[config.mk]
export PLATFORM = ihp-sg13g2
export DESIGN_NAME = mem_access_stage
export DESIGN_NICKNAME = d
export VERILOG_FILES = /design/src/rtl/mem_access_stage.sv
export SDC_FILE = /design/constraint.sdc
export NUM_CORES = 1
export LEC_CHECK = 0
export BUFFER_PORTS_ARGS = -buffer_cell sg13g2_buf_4
export CAP_MARGIN = 5
export CORE_ASPECT_RATIO = 1.2
export CORE_MARGIN = 18
export CORE_UTILIZATION = 47
export DETAILED_ROUTE_END_ITERATION = 10
export GPL_TIMING_DRIVEN = 0
export PLACE_DENSITY = 0.75
export SYNTH_ARGS = -nofsm -noshare
export SYNTH_HDL_FRONTEND = slang
export SYNTH_SLANG_ARGS = --single-unit
[constraint.sdc]
create_clock -name clock -period 1.11 [get_ports clock]
set_input_delay 0.0555 -clock clock [delete_from_list [all_inputs] [get_ports clock]]
set_output_delay 0.0555 -clock clock [all_outputs]
set_load 0.01 [all_outputs]
[src/rtl/mem_access_stage.sv]
// Memory-access stage: req/ack handshake with data memory, upstream stall,
// registered write-back bundle, sticky timeout/alignment error flags.
//
// Ports:
//   clock, reset (async, active-low)
//   in_valid, alu_result, store_data, dest_reg, mem_read, mem_write : from EX
//   stall      : comb, hold upstream register
//   mem_req, mem_we, mem_addr, mem_wdata, mem_rdata, mem_ack : data memory
//   wb_data, wb_reg, wb_valid : registered write-back bundle
//   err_timeout, err_align    : sticky error flags
module mem_access_stage #(
  parameter int unsigned TIMEOUT_CYCLES = 16
) (
  input  logic        clock,
  input  logic        reset,
  input  logic        in_valid,
  input  logic [31:0] alu_result,
  input  logic [31:0] store_data,
  input  logic [4:0]  dest_reg,
  input  logic        mem_read,
  input  logic        mem_write,
  output logic        stall,
  output logic        mem_req,
  output logic        mem_we,
  output logic [31:0] mem_addr,
  output logic [31:0] mem_wdata,
  input  logic [31:0] mem_rdata,
  input  logic        mem_ack,
  output logic [31:0] wb_data,
  output logic [4:0]  wb_reg,
  output logic        wb_valid,
  output logic        err_timeout,
  output logic        err_align
);

  typedef enum logic {
    S_IDLE = 1'b0,
    S_WAIT = 1'b1
  } state_t;

  localparam logic [31:0] TO_LAST = 32'(TIMEOUT_CYCLES - 1);

  state_t      state_q, state_d;
  logic [31:0] cnt_q, cnt_d;
  logic        mem_req_q, mem_req_d;
  logic        mem_we_q, mem_we_d;
  logic [31:0] mem_addr_q, mem_addr_d;
  logic [31:0] mem_wdata_q, mem_wdata_d;
  logic [4:0]  ld_reg_q, ld_reg_d;
  logic [31:0] wb_data_q, wb_data_d;
  logic [4:0]  wb_reg_q, wb_reg_d;
  logic        wb_valid_q, wb_valid_d;
  logic        err_to_q, err_to_d;
  logic        err_al_q, err_al_d;

  logic mem_op;
  logic aligned;
  logic timeout_hit;

  assign mem_op  = mem_read | mem_write;
  assign aligned = (alu_result[1:0] == 2'b00);

  // Zero disables the timeout entirely.
  assign timeout_hit = (TIMEOUT_CYCLES != 0) &&
                       (cnt_q == TO_LAST);

  assign stall =
    ((state_q == S_IDLE) & in_valid & mem_op & aligned) |
    ((state_q == S_WAIT) & ~mem_ack & ~timeout_hit);

  always_comb begin
    state_d     = state_q;
    cnt_d       = cnt_q;
    mem_req_d   = mem_req_q;
    mem_we_d    = mem_we_q;
    mem_addr_d  = mem_addr_q;
    mem_wdata_d = mem_wdata_q;
    ld_reg_d    = ld_reg_q;
    wb_data_d   = wb_data_q;
    wb_reg_d    = wb_reg_q;
    wb_valid_d  = 1'b0;
    err_to_d    = err_to_q;
    err_al_d    = err_al_q;
    case (state_q)
      S_IDLE: begin
        if (in_valid) begin
          if (!mem_op) begin
            wb_data_d  = alu_result;
            wb_reg_d   = dest_reg;
            wb_valid_d = 1'b1;
          end else if (!aligned) begin
            err_al_d = 1'b1;
          end else begin
            mem_req_d   = 1'b1;
            mem_we_d    = mem_write;
            mem_addr_d  = {alu_result[31:2], 2'b00};
            mem_wdata_d = store_data;
            ld_reg_d    = dest_reg;
            cnt_d       = '0;
            state_d     = S_WAIT;
          end
        end
      end
      S_WAIT: begin
        // Ack beats a coincident timeout.
        if (mem_ack) begin
          mem_req_d = 1'b0;
          cnt_d     = '0;
          state_d   = S_IDLE;
          if (!mem_we_q) begin
            wb_data_d  = mem_rdata;
            wb_reg_d   = ld_reg_q;
            wb_valid_d = 1'b1;
          end
        end else if (timeout_hit) begin
          mem_req_d = 1'b0;
          err_to_d  = 1'b1;
          cnt_d     = '0;
          state_d   = S_IDLE;
        end else begin
          cnt_d = cnt_q + 32'd1;
        end
      end
      default: state_d = S_IDLE;
    endcase
  end

  always_ff @(posedge clock or negedge reset) begin
    if (!reset) begin
      state_q     <= S_IDLE;
      cnt_q       <= '0;
      mem_req_q   <= 1'b0;
      mem_we_q    <= 1'b0;
      mem_addr_q  <= '0;
      mem_wdata_q <= '0;
      ld_reg_q    <= '0;
      wb_data_q   <= '0;
      wb_reg_q    <= '0;
      wb_valid_q  <= 1'b0;
      err_to_q    <= 1'b0;
      err_al_q    <= 1'b0;
    end else begin
      state_q     <= state_d;
      cnt_q       <= cnt_d;
      mem_req_q   <= mem_req_d;
      mem_we_q    <= mem_we_d;
      mem_addr_q  <= mem_addr_d;
      mem_wdata_q <= mem_wdata_d;
      ld_reg_q    <= ld_reg_d;
      wb_data_q   <= wb_data_d;
      wb_reg_q    <= wb_reg_d;
      wb_valid_q  <= wb_valid_d;
      err_to_q    <= err_to_d;
      err_al_q    <= err_al_d;
    end
  end

  assign mem_req     = mem_req_q;
  assign mem_we      = mem_we_q;
  assign mem_addr    = mem_addr_q;
  assign mem_wdata   = mem_wdata_q;
  assign wb_data     = wb_data_q;
  assign wb_reg      = wb_reg_q;
  assign wb_valid    = wb_valid_q;
  assign err_timeout = err_to_q;
  assign err_align   = err_al_q;

endmodule
==> metrics <==
CTS clk-pin slew, worst paths 0.03 ns; max-fanout violation count 1; setup ws final -0.575 ns; TAP cells 0; Final ANT Viol Nets 0; RSZ-0062 raised after global routing yes; die height 210 um; WL Metal2 25.3 mm; power density over the cells 898 nW/um^2; Design Power 19000 uW; global-route wire length before repair 61.6 mm; NumNets Final 1230; Slew Limit Fails 0; routability cong. 0.587; Fin. Hold Viols 0; Tmin final 1.69 ns; dpl hpwl 24.0 mm; dpl ws -0.559 ns; Synth area leaders dfrbpq_1, mux2_1, o21ai_1; Initial Utilization 48.3%; Yosys warning total 1; Peak VDD IR 11.0 mV; Overflow after GRT 0; Syn Std Cell Area 11900 um^2; htree depth 5; drt total wl 53.0 mm; hold slack 0.0254 ns; Synth area leader dfrbpq_1; synth unique cells 30; die width 181 um; Critical Path RT 1.05 ns; vias in the first global route 7317; Clock Skews 0.0305 ns; Setup Total Neg Slack -18.77 ns; DR WL Metal3 19.3 mm; gr usage total 14.6%; Pre-antenna DRT Iters 5; post-DR wirelength/cell 46.7 um; Row Count 45; drt initial violations 1072; Metal2 Use GR 40.4%; Post-Syn Instances 621; layer with the highest usage Metal2; drt drc 0; number of diodes 0; Clk Latency, worst-skew pair 0.39 ns; area grow syn2layout 78.2%; CTS Buf Count 49; Placeable Area 24600 um^2; via count 8379; Die ar. 38100 um^2; crit end category output port; critical path fanouts, max 6; CTS tree built; Worst EP arrival 1.63 ns; failing checks max-fanout violations, negative setup slack; post-synth top area share 58.6%; vias per inst 7.38; initial antenna violation count 0; synthesized area per cell 19.1 um^2; Fill cells 547; startpoint types flop; CTS max path bufs 3; Fmax 593 MHz; worst slew pin tran 0.343 ns; Yosys reg bits 142; grt Metal3 use 18.6%; Max-cap violations 0; Rel. slew slack 86.3%; largest net degree at the start of global routing 17; CTS root buffer buf_8; min-delay worst type primary input to asynchronous set/reset pin; Crit Path Class flop to output port; I/O Buffers 211; final setup vio count 131; Ports 214; P_leak 0.530 uW; routed wl Metal4 8.19 mm; status complete, but fails checks; share of layout cells above drive strength 1 37.5%; Sink Count 142; Seq/Total Area, Yosys 58.6%; Tcrit/Tclk final 152%; GR Util Metal4 2.49%
-- metrics by stage --
stage / instance area [um^2] / util (%) / instances
after global placement: 15000 / 61.0 / 833
after floorplan: 11900 / - / 622
after CTS: 19800 / 80.4 / 1092
after detailed placement: 15400 / 62.7 / 892
after global routing: 21200 / 86.1 / 1135
final: 21200 / 86.1 / 1135
-- layer usage --
metal / vias to the layer above / share of wire [%]
Metal4: 31 / 15
Metal3: 907 / 36
Metal1: 3309 / -
Metal2: 4132 / 48
Metal5: - / 0.40
-- report_power, final --
part	internal, uW	switching (uW)
logic	2030	1600
registers	8220	575
clock network	4320	2270
-- cell usage after synthesis --
cell and number:
a21o_1 6, a21oi_1 57, a22oi_1 1, and2_1 44
and3_1 2, and4_1 3, buf_1 41, buf_16 1
buf_2 8, buf_8 1, dfrbpq_1 142, inv_1 13
mux2_1 69, nand2_1 65, nand2_2 1, nand2b_1 3
nand3_1 20, nand3b_1 2, nand4_1 17, nor2_1 14
nor2b_1 2, nor3_1 6, nor3_2 2, nor4_1 11
nor4_2 1, o21ai_1 80, or2_1 2, or4_1 5
tielo 1, xnor2_1 1
-- worst max-delay path, cell delays in order, from the launching register on --
cell and delay, ns:
dfrbpq_1 0.25, nor4_2 0.17, nand4_1 0.23, nor4_2 0.26
nand2b_1 0.15, nand2b_1 0.10, buf_4 0.10
-- cells by family after synthesis --
family	share of synthesized area, %
AND/OR/NAND/NOR	15.2
AO/OA/AOI/OAI	11.2
flip-flops	58.6
multiplexers	10.5
buffers and inverters	4.29
XOR/XNOR	0.122
other	0.0611
-- timing repair --
item,CTS,global route
hold buffers,103,0
hold endpoints to repair,106,0
pin swaps,37,67
setup endpoints to repair,142,136
setup buffers,48,53
gates resized for setup,160,127
-- cell type report --
cell class	instances	area [um^2]	area share, %
flip-flops and latches	142	7000	33.1
repair buffers	463	6990	33.0
multi-input cells	414	4680	22.1
clock buffers	49	1500	7.11
plain buffers	38	831	3.93
inverters	13	78.0	0.369
clock inverters	14	76.2	0.360
tie cells	2	14.5	0.0686
-- cell usage in the layout, fill, tap and decap left out, types with 3 or more instances in the layout --
master / count
buf_4: 218
dfrbpq_1: 119
dlygate4sd3_1: 103
buf_1: 98
o21ai_1: 80
mux2_1: 69
buf_8: 65
a21oi_1: 49
nand2_1: 48
buf_16: 45
and2_1: 42
inv_1: 25
dfrbpq_2: 23
buf_2: 21
nand3_1: 20
nand2_2: 18
nand4_1: 17
nor4_2: 12
a21oi_2: 8
nor2_1: 8
nor2_2: 6
a21o_1: 6
nor3_2: 5
or4_1: 5
nand2b_1: 3
nor3_1: 3
-- path summary, 6_finish.rpt --
kind / startpoint / endpoint / cells past startpoint / slack (ns)
min in group clock: in_valid / err_align / 4 / 0.15
min reg2reg: err_timeout / err_timeout / 1 / 0.30
max: cnt_q[10] / stall / 6 / -0.58
max reg2reg: cnt_q[10] / cnt_q[4] / 9 / -0.42
max in group asynchronous: reset / cnt_q[3] / 5 / 0.13
min: reset / mem_wdata[7] / 2 / 0.03
No activity file was read; power rests on OpenSTA's default activity.
